File: config.mk
export PLATFORM = asap7
export DESIGN_NAME = bumpy_motion_flat
export DESIGN_NICKNAME = d
export VERILOG_FILES = /design/src/rtl/bumpy_pkg.sv /design/src/rtl/bumpy_motion_if.sv /design/src/rtl/bumpy_die_timer.sv /design/src/rtl/bumpy_motion.sv /design/src/flat_wrapper.sv
export SDC_FILE = /design/constraint.sdc
export NUM_CORES = 1
export LEC_CHECK = 0
export ABC_AREA = 1
export BUFFER_PORTS_ARGS = -buffer_cell BUFx3_ASAP7_75t_R
export CAP_MARGIN = 10
export CELL_PAD_IN_SITES_DETAIL_PLACEMENT = 2
export CELL_PAD_IN_SITES_GLOBAL_PLACEMENT = 2
export CORE_UTILIZATION = 35
export CORNER = TC
export DETAILED_ROUTE_END_ITERATION = 12
export PLACE_DENSITY_LB_ADDON = 0.05
export SYNTH_ARGS = -nofsm -noshare
export SYNTH_HDL_FRONTEND = slang
export SYNTH_HIERARCHICAL = 1
export SYNTH_MINIMUM_KEEP_SIZE = 0
export SYNTH_SLANG_ARGS = --single-unit
File: constraint.sdc
# times in ps, capacitances in fF
create_clock -name clk -period 920 [get_ports clk]
set_input_delay 184 -clock clk [delete_from_list [all_inputs] [get_ports clk]]
set_output_delay 184 -clock clk [all_outputs]
set_load 1 [all_outputs]
File: src/rtl/bumpy_pkg.sv
// Shared definitions for Bumpy: FSM state encoding, tile-edge codes, tile
// types and the fixed-point scale used by the motion datapath.
package bumpy_pkg;

  typedef enum logic [3:0] {
    Sreset             = 4'd0,
    Sidle              = 4'd1,
    Sleft              = 4'd2,
    Sright             = 4'd3,
    Sdown              = 4'd4,
    Sup                = 4'd5,
    Sdie               = 4'd6,
    Sbounce_from_left  = 4'd7,
    Sbounce_from_right = 4'd8,
    Sbounce_from_top   = 4'd9
  } bumpy_state_e;

  // HitEdgeCode bit order is {Left,Top,Right,Bottom}
  typedef enum logic [3:0] {
    BOTTOM = 4'b0001,
    RIGHT  = 4'b0010,
    TOP    = 4'b0100,
    LEFT   = 4'b1000
  } hit_edge_e;

  typedef enum logic [2:0] {
    FREE  = 3'd0,
    REGU  = 3'd1,
    GATE  = 3'd2,
    DEATH = 3'd3,
    WALL  = 3'd4
  } tile_e;

  localparam int FIXED_POINT_MULTIPLIER = 64;

endpackage

File: src/rtl/bumpy_motion_if.sv
// Frame-rate control inputs and sprite-position outputs of the Bumpy motion block.
interface bumpy_motion_if;
  logic               startOfFrame;
  logic [3:0]         state;
  logic               bumpy_collision;
  logic [3:0]         HitEdgeCode;
  logic signed [10:0] topLeftX;
  logic signed [10:0] topLeftY;
  logic               die_done;

  modport master (
    output startOfFrame, state, bumpy_collision, HitEdgeCode,
    input  topLeftX, topLeftY, die_done
  );

  modport slave (
    input  startOfFrame, state, bumpy_collision, HitEdgeCode,
    output topLeftX, topLeftY, die_done
  );
endinterface

File: src/rtl/bumpy_die_timer.sv
// Counts frames spent in the death state and pulses die_done_o once when
// the freeze period expires; the count saturates so the pulse never repeats.
module bumpy_die_timer #(
  parameter int DIE_FRAMES = 60
) (
  input  logic clk,
  input  logic reset,
  input  logic sof_i,
  input  logic in_die_i,
  output logic die_done_o
);

  localparam int            CW    = $clog2(DIE_FRAMES + 1);
  localparam logic [CW-1:0] LIMIT = CW'(DIE_FRAMES);

  logic [CW-1:0] cnt_q, cnt_d;
  logic          done_q, done_d;

  always_comb begin
    cnt_d  = cnt_q;
    done_d = 1'b0;
    if (sof_i) begin
      if (!in_die_i) begin
        cnt_d = '0;
      end else if (cnt_q < LIMIT) begin
        cnt_d  = cnt_q + CW'(1);
        done_d = (cnt_d == LIMIT);
      end else begin
        cnt_d = cnt_q;
      end
    end else begin
      cnt_d = cnt_q;
    end
  end

  always_ff @(posedge clk or posedge reset) begin
    if (reset) begin
      cnt_q  <= '0;
      done_q <= 1'b0;
    end else begin
      cnt_q  <= cnt_d;
      done_q <= done_d;
    end
  end

  assign die_done_o = done_q;

endmodule

File: src/rtl/bumpy_motion.sv
// Per-frame fixed-point integration of Bumpy's velocity and position, driven
// by the FSM state and bottom landings, plus the death-freeze timer.
module bumpy_motion
  import bumpy_pkg::*;
#(
  parameter int INIT_X        = 280,
  parameter int INIT_Y        = 100,
  parameter int X_SPEED       = 64,
  parameter int JUMP_SPEED    = 256,
  parameter int UP_JUMP_SPEED = 384,
  parameter int Y_ACCEL       = 8,
  parameter int MAX_Y_SPEED   = 512,
  parameter int DIE_FRAMES    = 60,
  parameter int OBJ_W         = 32,
  parameter int OBJ_H         = 32,
  parameter int SCREEN_W      = 640,
  parameter int SCREEN_H      = 480
) (
  input  logic          clk,
  input  logic          reset,
  bumpy_motion_if.slave bus
);

  localparam int                 FP       = FIXED_POINT_MULTIPLIER;
  localparam logic signed [17:0] INIT_XFP = 18'(INIT_X * FP);
  localparam logic signed [17:0] INIT_YFP = 18'(INIT_Y * FP);
  localparam logic signed [18:0] X_MAX    = 19'((SCREEN_W - OBJ_W) * FP);
  localparam logic signed [18:0] Y_MAX    = 19'((SCREEN_H - OBJ_H) * FP);
  localparam logic signed [10:0] XS       = 11'(X_SPEED);
  localparam logic signed [10:0] JS       = 11'(JUMP_SPEED);
  localparam logic signed [10:0] HJS      = 11'(JUMP_SPEED / 2);
  localparam logic signed [10:0] UJS      = 11'(UP_JUMP_SPEED);
  localparam logic signed [11:0] YACC     = 12'(Y_ACCEL);
  localparam logic signed [11:0] YSPD_MAX = 12'(MAX_Y_SPEED);

  logic signed [17:0] pos_x_q, pos_x_d, pos_y_q, pos_y_d;
  logic signed [10:0] spd_x_q, spd_x_d, spd_y_q, spd_y_d;
  logic [3:0]         prev_q, prev_d;
  logic               land_q, land_d;

  logic               landing_s, launch_s;
  logic signed [11:0] grav_s;
  logic signed [10:0] nsx_s, nsy_s;
  logic signed [18:0] sum_x_s, sum_y_s;

  assign landing_s = bus.bumpy_collision && (bus.HitEdgeCode == BOTTOM);
  assign launch_s  = (bus.state != prev_q) || land_q || landing_s;
  assign grav_s    = {spd_y_q[10], spd_y_q} + YACC;

  always_comb begin
    pos_x_d = pos_x_q;
    pos_y_d = pos_y_q;
    spd_x_d = spd_x_q;
    spd_y_d = spd_y_q;
    prev_d  = prev_q;
    nsx_s   = spd_x_q;
    nsy_s   = spd_y_q;
    sum_x_s = '0;
    sum_y_s = '0;
    land_d  = bus.startOfFrame ? 1'b0 : (land_q | landing_s);
    if (bus.startOfFrame) begin
      prev_d = bus.state;
      case (bus.state)
        Sreset: begin
          pos_x_d = INIT_XFP;
          pos_y_d = INIT_YFP;
          spd_x_d = '0;
          spd_y_d = '0;
        end
        Sidle, Sleft, Sright, Sdown, Sup,
        Sbounce_from_left, Sbounce_from_right, Sbounce_from_top: begin
          if (launch_s) begin
            case (bus.state)
              Sidle:              begin nsx_s = '0;  nsy_s = -JS;  end
              Sleft:              begin nsx_s = -XS; nsy_s = -JS;  end
              Sright:             begin nsx_s = XS;  nsy_s = -JS;  end
              Sup:                begin nsx_s = '0;  nsy_s = -UJS; end
              Sbounce_from_left:  begin nsx_s = XS;  nsy_s = -HJS; end
              Sbounce_from_right: begin nsx_s = -XS; nsy_s = -HJS; end
              Sbounce_from_top:   begin nsx_s = '0;  nsy_s = HJS;  end
              default:            begin nsx_s = '0;  nsy_s = '0;   end
            endcase
          end else begin
            nsx_s = spd_x_q;
            nsy_s = (grav_s > YSPD_MAX) ? YSPD_MAX[10:0] : grav_s[10:0];
          end
          // Saturate at the screen edges; hitting an edge kills that axis' speed
          sum_x_s = {pos_x_q[17], pos_x_q} + {{8{nsx_s[10]}}, nsx_s};
          sum_y_s = {pos_y_q[17], pos_y_q} + {{8{nsy_s[10]}}, nsy_s};
          if (sum_x_s < 19'sd0) begin
            pos_x_d = '0;
            spd_x_d = '0;
          end else if (sum_x_s > X_MAX) begin
            pos_x_d = X_MAX[17:0];
            spd_x_d = '0;
          end else begin
            pos_x_d = sum_x_s[17:0];
            spd_x_d = nsx_s;
          end
          if (sum_y_s < 19'sd0) begin
            pos_y_d = '0;
            spd_y_d = '0;
          end else if (sum_y_s > Y_MAX) begin
            pos_y_d = Y_MAX[17:0];
            spd_y_d = '0;
          end else begin
            pos_y_d = sum_y_s[17:0];
            spd_y_d = nsy_s;
          end
        end
        default: begin
          spd_x_d = '0;
          spd_y_d = '0;
        end
      endcase
    end else begin
      prev_d = prev_q;
    end
  end

  always_ff @(posedge clk or posedge reset) begin
    if (reset) begin
      pos_x_q <= INIT_XFP;
      pos_y_q <= INIT_YFP;
      spd_x_q <= '0;
      spd_y_q <= '0;
      prev_q  <= Sreset;
      land_q  <= 1'b0;
    end else begin
      pos_x_q <= pos_x_d;
      pos_y_q <= pos_y_d;
      spd_x_q <= spd_x_d;
      spd_y_q <= spd_y_d;
      prev_q  <= prev_d;
      land_q  <= land_d;
    end
  end

  assign bus.topLeftX = pos_x_q[16:6];
  assign bus.topLeftY = pos_y_q[16:6];

  bumpy_die_timer #(
    .DIE_FRAMES(DIE_FRAMES)
  ) u_die_timer (
    .clk        (clk),
    .reset      (reset),
    .sof_i      (bus.startOfFrame),
    .in_die_i   (bus.state == Sdie),
    .die_done_o (bus.die_done)
  );

endmodule

File: src/flat_wrapper.sv
// flat-port wrapper written by rule: the top's interface ports become plain ports
module bumpy_motion_flat import bumpy_pkg::*;
#(
  parameter int INIT_X        = 280,
  parameter int INIT_Y        = 100,
  parameter int X_SPEED       = 64,
  parameter int JUMP_SPEED    = 256,
  parameter int UP_JUMP_SPEED = 384,
  parameter int Y_ACCEL       = 8,
  parameter int MAX_Y_SPEED   = 512,
  parameter int DIE_FRAMES    = 60,
  parameter int OBJ_W         = 32,
  parameter int OBJ_H         = 32,
  parameter int SCREEN_W      = 640,
  parameter int SCREEN_H      = 480
)
  (clk, reset, bus_startOfFrame, bus_state, bus_bumpy_collision, bus_HitEdgeCode, bus_topLeftX, bus_topLeftY, bus_die_done);
  bumpy_motion_if bus_i ();
  input  logic clk;
  input  logic reset;
  input wire logic [$bits(bus_i.startOfFrame)-1:0] bus_startOfFrame;
  input wire logic [$bits(bus_i.state)-1:0] bus_state;
  input wire logic [$bits(bus_i.bumpy_collision)-1:0] bus_bumpy_collision;
  input wire logic [$bits(bus_i.HitEdgeCode)-1:0] bus_HitEdgeCode;
  output wire logic [$bits(bus_i.topLeftX)-1:0] bus_topLeftX;
  output wire logic [$bits(bus_i.topLeftY)-1:0] bus_topLeftY;
  output wire logic [$bits(bus_i.die_done)-1:0] bus_die_done;
  assign bus_i.startOfFrame = bus_startOfFrame;
  assign bus_i.state = bus_state;
  assign bus_i.bumpy_collision = bus_bumpy_collision;
  assign bus_i.HitEdgeCode = bus_HitEdgeCode;
  assign bus_topLeftX = bus_i.topLeftX;
  assign bus_topLeftY = bus_i.topLeftY;
  assign bus_die_done = bus_i.die_done;
  bumpy_motion #(.INIT_X(INIT_X), .INIT_Y(INIT_Y), .X_SPEED(X_SPEED), .JUMP_SPEED(JUMP_SPEED), .UP_JUMP_SPEED(UP_JUMP_SPEED), .Y_ACCEL(Y_ACCEL), .MAX_Y_SPEED(MAX_Y_SPEED), .DIE_FRAMES(DIE_FRAMES), .OBJ_W(OBJ_W), .OBJ_H(OBJ_H), .SCREEN_W(SCREEN_W), .SCREEN_H(SCREEN_H)) u_core (.clk(clk), .reset(reset), .bus(bus_i));
endmodule
---- Word level (Yosys, flattened, before mapping) ----
Cells that the tools add are included.
operators by class
  reductions and logical operators ........ 12
  bitwise operators ....................... 1
  muxes and demuxes ....................... 27
  eq/ne operators ......................... 13
  $lt $le $gt $ge ......................... 6
  add/sub/neg operators ................... 4
operators with widths
  cell                   number
  $mux 11                13
  $mux 18                4
  $pmux 18 s2            2
  $pmux 11 s4            1
  $add 18x11->19         2
  $lt 19x1->1 const B    2
  $pmux 11 s2            1
  $gt 19x16->1 const B   1
  $gt 19x17->1 const B   1
  $eq 4x3->1 const B     4
  $add 11x5->12 const B  1
  $gt 12x11->1 const B   1
  $mux 6                 2
  $eq 4x1->1 const B     2
  $eq 4x2->1 const B     2
  $eq 4x4->1 const B     2
  $reduce_or 8->1        1
  $add 6x1->6 const B    1
  $eq 6x6->1 const B     1
  $lt 6x6->1 const B     1
  $reduce_or 2->1        3
  $logic_not 4->1        1
  $mux 1                 4
  $ne 4x4->1             1
  other kinds (7)        9
word-level totals
  input port bits ......................... 12
  register bits ........................... 70
  logic and storage cells ................. 71

---- Logic depth before layout (Yosys ltp) ----
Gate-level depths: netlist of run 1.
  depth after elaboration ................. 11
  depth in mapped cells ................... 23
  gate-level depth less buffers ........... 20

---- By module ----
The synthesis of run 1 kept the hierarchy.
by module, submodules not included
  module           area each (µm²)  sequential area each (µm²)  cells each  instances
  bumpy_motion     104.524          21.987                      886         1
  bumpy_die_timer  7.465            2.654                       57          1

---- Worst setup path before layout of run 1 ----
OpenSTA, ideal clock, no wires.
  path kind ............................... input to register
  from .................................... in bus_state[1]
  to ...................................... reg u_core.pos_x_q[1]
  stages .................................. 22
  path slack .............................. 180.9 ps
  library setup time ...................... 27.7 ps
  data arrival time ....................... 711.4 ps
  required time ........................... 892.3 ps
  cells stage by stage .................... BUFx4f -> XOR2x2 -> NAND2x2 -> NOR2x2 -> AND2x4 -> BUFx4f -> NAND2x1 -> NOR2x1 -> FAx1 -> INVx1 -> NAND3x1 -> AOI21x1 -> AOI21x1 -> OAI21x1 -> AOI21x1 -> XOR2x2 -> INVx1 -> NAND2x1 -> OAI21x1 -> NAND3x2 -> BUFx12f -> OAI21x1
on the way
  cells in the longest elaborated chain, start to end .. 11
  elaborated cells on any way between the ends .. 27
RTL lines
  what                                                                         line                                    RTL
  from (decl)                                                                  flat_wrapper.sv:22                      input wire logic [$bits(bus_i.state)-1:0] bus_state;
  $eq 4x2->1, or another cell as far along                                     bumpy_motion.sv:63, bumpy_motion.sv:73
  $reduce_or 2->1 (no source line) / $logic_or 1x1->1 (equally long branches)  n/a
  $pmux 11 s2 / $logic_or 1x1->1 (equally long branches)                       bumpy_motion.sv:73, bumpy_motion.sv:47
  $mux 11                                                                      bumpy_motion.sv:72                      if (launch_s) begin
  $mux 11                                                                      bumpy_motion.sv:63                      case (bus.state)
  $mux 11                                                                      bumpy_motion.sv:61                      if (bus.startOfFrame) begin
  $add 18x11->19                                                               bumpy_motion.sv:88                      sum_x_s = {pos_x_q[17], pos_x_q} + {{8{nsx_s[10]}}, nsx_s};
  $gt 19x17->1                                                                 bumpy_motion.sv:93                      end else if (sum_x_s > X_MAX) begin
  $mux 18                                                                      bumpy_motion.sv:93
  $mux 18                                                                      bumpy_motion.sv:90                      if (sum_x_s < 19'sd0) begin
  $pmux 18 s2                                                                  bumpy_motion.sv:63
  to (signal assigned)                                                         bumpy_motion.sv:130                     pos_x_q <= pos_x_d;
  to (decl)                                                                    bumpy_motion.sv:36                      logic signed [17:0] pos_x_q, pos_x_d, pos_y_q, pos_y_d;
Several ways; a longest one is shown, not always the timed one. The select of a mux whose other input is x is not followed.
A chain may end at the register's enable or synchronous reset.

---- Final worst setup path of run 1 ----
  from .................................... in bus_HitEdgeCode[1]
  to ...................................... reg u_core.pos_x_q[3]
on the way
  cells in the longest elaborated chain, start to end .. 11
  elaborated cells on any way between the ends .. 12
RTL lines
  what                   line                RTL
  from (decl)            flat_wrapper.sv:24  input wire logic [$bits(bus_i.HitEdgeCode)-1:0] bus_HitEdgeCode;
  $eq 4x1->1 (*)         bumpy_motion.sv:46  assign landing_s = bus.bumpy_collision && (bus.HitEdgeCode == BOTTOM);
  $logic_and 1x1->1 (*)  bumpy_motion.sv:46
  $logic_or 1x1->1 (*)   bumpy_motion.sv:47  assign launch_s = (bus.state != prev_q) || land_q || landing_s;
  $mux 11 (*)            bumpy_motion.sv:72
  $mux 11 (*)            bumpy_motion.sv:63
  $mux 11 (*)            bumpy_motion.sv:61
  $add 18x11->19 (*)     bumpy_motion.sv:88
  $gt 19x17->1           bumpy_motion.sv:93
  $mux 18                bumpy_motion.sv:93
  $mux 18 (*)            bumpy_motion.sv:90
  $pmux 18 s2 (*)        bumpy_motion.sv:63
Mark *: on every way between the ends. The rest lies on a longest branch, timed or not. The select of a mux whose other input is x is not followed.

==> results.toml, run 1 <==
[clock_tree]
postCtsSetupBuffers = 0
skew_pair_late_insertion_delay_ps = 65
clkTransAtPathRegs_ps = 23
buffer_type_at_the_clock_tree_root = "BUFx4_ASAP7_75t_R"
max-clock-path-buffers = 2
cts_resized = 0
cts_tree = "done"
cts.hold.buffers_added = 0
cts.sink_count = 65
htree_levels = 3
cts-buffers-inserted = 9

[finish]
layout-drive-gt1-share_pct = 18.4
antenna_cells_inserted = 0
final_cell_count_no_fill = 1146
area.growth.synth_to_final_pct = 6.55
finalNetCount = 1025
fillers = 1989

[sta]
skew_ps = 5.28
slew_headroom_pct = 54.2
timing_worst_slew_pin_value_ps = 147
clock.fmax_mhz = 1380
final_number_of_max_transition_violations = 0
min_period_ps = 726
period_share_pct = 79.0
report.final.hold_viol_count = 0
setup_viol_count_final = 0
timing.setup.tns_ps = 0
rsz0062_at_grt = "no"

[power_and_ir_drop]
swShare_pct = 52.7
cellInternalPower_uw = 227
pwr-share-comb_pct = 67.2
power_density_nw_per_um2 = 4020
power_switching_uw = 252
leakage_uw = 0.0874
power.ir.vdd_worst_mv = 0.798
power.clock.fraction_pct = 12.6
share_seq_of_total_power_pct = 20.1

[routing]
routedWlPerCell_um = 2.20
firstDrtPassIters = 3
dr_total_vias = 7495
final_antenna_net_count = 0
drcViolationCount = 0
detail_route.iter0.violations = 71
avgViaCountPerCell = 6.54
total_wire_length_after_detailed_routing_um = 2520

[setup_path]
path_delay_family = "simple AND/OR/NAND/NOR gates"
timing.critical_path.required_ps = 963
timing_worst_setup_path_type = "input port to register"
worst_path_largest_cell_delay_ps = 78
regToRegSetupSlack_ps = 245
cells_along_the_critical_path = "BUFx3 > INVx1 > AND3x1 > AOI21x1 > NAND2x2 > NAND2x2 > INVx2 > NOR2x2 > XOR2x2 > AND2x2 > AOI21x1 > INVx1 > OAI21x1 > NAND3x1 > NAND2x2 > NAND2x1 > OAI21x1 > NAND3x2 > OAI21x1"
cpMaxStageDelayCell = "NAND2x2_ASAP7_75t_R"
worst_setup_path_end_kind = "register"
rr_worst_depth = 18
critical_path.reg2reg.startpoint = "u_core/spd_y_q[6]$_DFFE_PP0P_"
timing.critical_path.fanout_max = 15
timing.rr.end = "u_core/spd_y_q[3]$_DFFE_PP0P_"
cp.arrival_ps = 769
start_kind = "input port"
critPathBufInv = 4

[synthesis]
ys_seq_elements = 65
synth.top_cell.area_share_pct = 22.0
synthesis.instances = 943
seq_area_frac_synth_pct = 22.0
postSynthAreaPerCell_um2 = 0.119
synth.yosys.warnings = 34
synthTopCellsByArea = "DFFASRHQNx1_ASAP7_75t_R (22%), OAI21x1_ASAP7_75t_R (12%), NAND2x1_ASAP7_75t_R (11%)"
netlist_top_cells_count = "INVx1_ASAP7_75t_R (147), NAND2x1_ASAP7_75t_R (142), OAI21x1_ASAP7_75t_R (116), NOR2x1_ASAP7_75t_R (106), AOI21x1_ASAP7_75t_R (75)"
ys_dominant_reg_cell = "DFFASRHQNx1_ASAP7_75t_R"
post-synth-top-area-cell = "DFFASRHQNx1_ASAP7_75t_R"
cell_variety_after_synth = 40
mappedNetlistArea_um2 = 112
synthArstFlopShare_pct = 100
synthMostInstantiatedCell = "INVx1_ASAP7_75t_R"

[global_route]
grt-ovfl-total = 0
grt_first_pass_wirelength_um = 4010
grt_util_m2_pct = 21.0
largest_net_degree_at_the_start_of_global_routing = 44
grt_pass1_vias = 7352
gr-usage-all-layers_pct = 8.20
groute.layer.m4.usage_pct = 1.39
global_route.usage.m3_pct = 16.4
grt-busiest-layer = "M2"

[min_path]
hold_crit_path_type = "register to register"
min_delay_endpoint = "u_core/spd_x_q[0]$_DFFE_PP0P_"
min_delay_path_depth = 1
worstHoldStart = "u_core/spd_x_q[0]$_DFFE_PP0P_"

[placement]
detailed_place_hpwl_um = 2120
routabilityCongestion = 0.556
port_buffers = 31
place.detailed.instances = 1131

[flow_run]
drv_cap = 0

[floorplanning]
floorplan.die_area_um2 = 395
die_x_um = 19.9
num_rows = 65
core_area_um2 = 313
top_level_ports = 35
floorplan.initialDensity_pct = 35.8
die-height_um = 19.9

[status]
status = "completed"
## power groups by stage
stage	registers, uW	logic [uW]	clock network, uW
2_1_floorplan	94.8	292	0
3_3_place_gp	98.6	326	0
3_5_place_dp	98.6	326	0
4_1_cts	96.8	327	62.2
5_1_grt	98.0	342	64.9
6_report	96.5	322	60.6
## worst max path at each step
stage	cells after the start	slack (ps)	end	start
2_1_floorplan	22	181	u_core/pos_x_q[1]$_DFFE_PP0P_	bus_state[1]
3_3_place_gp	19	125	u_core/pos_x_q[0]$_DFFE_PP0P_	bus_state[3]
3_5_place_dp	19	119	u_core/pos_x_q[0]$_DFFE_PP0P_	bus_HitEdgeCode[1]
4_1_cts	19	191	u_core/pos_x_q[4]$_DFFE_PP0P_	bus_HitEdgeCode[1]
5_1_grt	19	160	u_core/pos_x_q[0]$_DFFE_PP0P_	bus_state[3]
6_report	19	194	u_core/pos_x_q[3]$_DFFE_PP0P_	bus_HitEdgeCode[1]
## per-layer routing
layer	wire length [um]	vias up	part of all wire [%]
M7	0	-	0
M6	0	0	0
M5	21	0	0.83
M4	90	18	3.6
M3	1220	150	48
M2	1190	4308	47
M1	-	3019	-
## area by class of cell
type                       count  area (um2)  area share [%]
clock buffer                  10        1.12           0.941
sequential                    65        24.6            20.7
multi-input combinational    675        76.2            63.8
timing repair buffer          34        2.97            2.49
tie                           68        2.97            2.49
inverter                     159        7.19            6.02
tap                          130        3.79            3.18
clock inverter                 5       0.481           0.403
## sequential cells by signal (all words and copies together) (netlist names)
name / cells
u_core/pos_x_q: 16
u_core/pos_y_q: 15
u_core/spd_x_q: 11
u_core/spd_y_q: 11
u_core/u_die_timer/cnt_q: 6
u_core/prev_q: 4
u_core/land_q: 1
u_core/u_die_timer/die_done_o: 1
## per-stage QoR
step	worst slack [ps]	area [um2]	util, %	power, uW	hold WS, ps
5_1_grt	160	119	38.2	505	58.5
3_3_place_gp	125	118	37.6	425	55.6
3_5_place_dp	119	118	37.6	425	56.2
4_1_cts	191	119	38.2	486	55.5
2_1_floorplan	181	115	-	387	53.6
6_report	194	119	38.2	479	55.6
## logic make-up (layout without fill, tap and decap cells)
logic type,Yosys count,after routing,synth area share [%]
xor gates and xnor gates,58,58,8.32
adders and majority gates,3,3,0.417
other,3,68,0.117
DFF,65,65,22.0
and+or+nand+nor,375,375,35.0
AOI/OAI and AO/OA,239,239,24.2
buffers and inverters,200,208,9.88
## placed cells by master (no fill, tap or decap), drive strengths merged
cell	n
OR4	1
TIELO	3
AOI211	3
AOI21	75
BUF	44
NOR3	22
FA	1
OR3	5
AND3	8
NAND3	42
OR2	7
AND2	17
INV	164
XOR2	53
AO21	31
OAI21	116
NOR2	119
AO211	1
AO22	1
AND4	1
NAND2	153
DFFASRHQN	65
XNOR2	5
TIEHI	65
MAJ	2
OA21	12
No activity file was read; power rests on OpenSTA's default activity.
==> run 2, diff against run 1 <==
Clock period 920 ps to 750 ps, I/O delays scaled along.
==> results.toml, run 2 (synthesized netlist as in run 1, its figures left out) <==
[sta]
final_number_of_max_transition_violations = 0
timing_worst_slew_pin_value_ps = 174
setup_viol_count_final = 0
skew_ps = 5.02
period_share_pct = 90.5
slew_headroom_pct = 45.5
rsz0062_at_grt = "no"
report.final.hold_viol_count = 0
clock.fmax_mhz = 1470
min_period_ps = 679
worst_hold_slack_ps = 55.9

[setup_path]
cp-startpoint = "u_core/spd_y_q[6]$_DFFE_PP0P_"
worst_path_largest_cell_delay_ps = 80
cells_along_the_critical_path = "NOR2x1 > NAND2x1 > OAI21x1 > NAND2x1 > AOI21x1 > NOR3x1 > XOR2x2 > NAND2x1 > NOR2x1 > OAI21x1 > AOI21x1 > OR4x1 > NAND2x1 > INVx4 > NAND3x2 > OAI21x1"
timing.critical_path.required_ps = 809
cp.arrival_ps = 738
worst_setup_path_end_kind = "register"
timing_worst_setup_path_type = "register to register"
timing.critical_path.fanout_max = 18
critical_path_s_most_frequent_cell = "NAND2x1_ASAP7_75t_R"
critPathBufInv = 1
critical_path.reg2reg.startpoint = "u_core/spd_y_q[6]$_DFFE_PP0P_"
path_delay_family = "simple AND/OR/NAND/NOR gates"
start_kind = "register"
cpMaxStageDelayCell = "DFFASRHQNx1_ASAP7_75t_R"

[global_route]
grt_first_pass_wirelength_um = 4020
grt_pass1_vias = 7274
grt-ovfl-total = 0
largest_net_degree_at_the_start_of_global_routing = 32
gr-usage-all-layers_pct = 8.24

[power_and_ir_drop]
leakage_uw = 0.0884
cellInternalPower_uw = 279
power.clock.fraction_pct = 13.2
power.ir.vdd_worst_mv = 0.946
pwr-share-comb_pct = 66.8
power_density_nw_per_um2 = 4930
share_seq_of_total_power_pct = 19.9
swShare_pct = 52.9
power_switching_uw = 314
power.total_uw = 593

[finish]
flip_flop_count_of_the_largest_register_all_copies_and_words_added = 16
area.growth.synth_to_final_pct = 7.29
layout-drive-gt1-share_pct = 19.0
mostFrequentLayoutCell = "INVx1_ASAP7_75t_R"
multi_input_area_um2 = 76.2
finalNetCount = 1031
layout.cells.most_common_list = "INVx1_ASAP7_75t_R (146), NAND2x1_ASAP7_75t_R (142), OAI21x1_ASAP7_75t_R (116)"
fillers = 2023
top_regs = "u_core/pos_x_q: 16 flops, u_core/pos_y_q: 15 flops"
antenna_cells_inserted = 0
largest_register = "u_core/pos_x_q"
sequential_cell_area_um2 = 24.6
stdcell_area_um2 = 120

[routing]
firstDrtPassIters = 4
detail_route.iter0.violations = 87
routedWlPerCell_um = 2.21
avgViaCountPerCell = 6.59
dr_total_vias = 7600
total_wire_length_after_detailed_routing_um = 2550
final_antenna_net_count = 0
drcViolationCount = 0

[floorplanning]
num_rows = 65
die_x_um = 19.9
floorplan.initialDensity_pct = 35.8
floorplan.die_area_um2 = 395
die-height_um = 19.9
core_area_um2 = 313
top_level_ports = 35

[clock_tree]
cts_tree = "done"
cts.hold.buffers_added = 0
cts.sink_count = 65
clkTransAtPathRegs_ps = 27
cts-buffers-inserted = 9
cts_resized = 0
htree_levels = 3
buffer_type_at_the_clock_tree_root = "BUFx4_ASAP7_75t_R"
skew_pair_late_insertion_delay_ps = 67
postCtsSetupBuffers = 0
max-clock-path-buffers = 2

[placement]
detailed_place_hpwl_um = 2150
routabilityCongestion = 0.561
placement_cell_area_um2 = 118
port_buffers = 31

[min_path]
hold_crit_path_type = "register to register"
worstHoldStart = "u_core/spd_x_q[0]$_DFFE_PP0P_"

[flow_run]
drv_cap = 0

[status]
status = "completed"
## run 2: cell types whose count changed in the layout (fill, tap and decap cells not counted), sizes merged
cell	previous run	this run
CKINVDC	0	1
BUF	44	50
## run 2: final timing paths
kind | slack (ps) | depth (start not counted) | to
worst max register to register | 71 | 16 | u_core/spd_y_q[3]$_DFFE_PP0P_
worst min register to register | 56 | 1 | u_core/spd_x_q[0]$_DFFE_PP0P_
max in group asynchronous | 496 | 3 | u_core/pos_y_q[8]$_DFFE_PP1P_
min in group asynchronous | 90 | 2 | u_core/u_die_timer/cnt_q[0]$_DFFE_PP0P_
worst max-delay path | 71 | 16 | u_core/spd_y_q[3]$_DFFE_PP0P_
worst min-delay path | 56 | 1 | u_core/spd_x_q[0]$_DFFE_PP0P_
## run 2: stage by stage
| step | std cells | TNS [ps] | utilization, % | worst slack, ps |
|---|---|---|---|---|
| floorplan | 1008 | 0 | - | 44.9 |
| global placement | 1137 | 0 | 37.8 | 1.81 |
| detailed placement | 1137 | -0.496 | 37.8 | -0.496 |
| CTS | 1153 | 0 | 38.4 | 73.1 |
| global route | 1153 | 0 | 38.4 | 42.3 |
| finish | 1153 | 0 | 38.4 | 70.9 |
## run 2: layout make-up
class,instances,area share (%)
timing repair buffer,40,2.91
sequential,65,20.5
multi-input combinational,675,63.4
tap,130,3.15
inverter,159,5.98
clock buffer,10,0.910
tie,68,2.48
clock inverter,6,0.680
## run 2: metal layers
layer	routed length (um)	global-route usage, %	vias to the layer above
M7	0	0	-
M6	0	0	0
M5	16	0.711	0
M4	97	1.79	18
M3	1230	16.4	151
M2	1200	21.0	4398
M1	-	-	3033
## run 2: power groups by stage
| stage | Sequential (uW) | Combinational (uW) | Clock [uW] |
|---|---|---|---|
| global route | 120 | 420 | 83.5 |
| detailed placement | 121 | 401 | 0 |
| global placement | 121 | 400 | 0 |
| finish | 118 | 396 | 78.4 |
| CTS | 118 | 403 | 79.5 |
| floorplan | 116 | 358 | 0 |
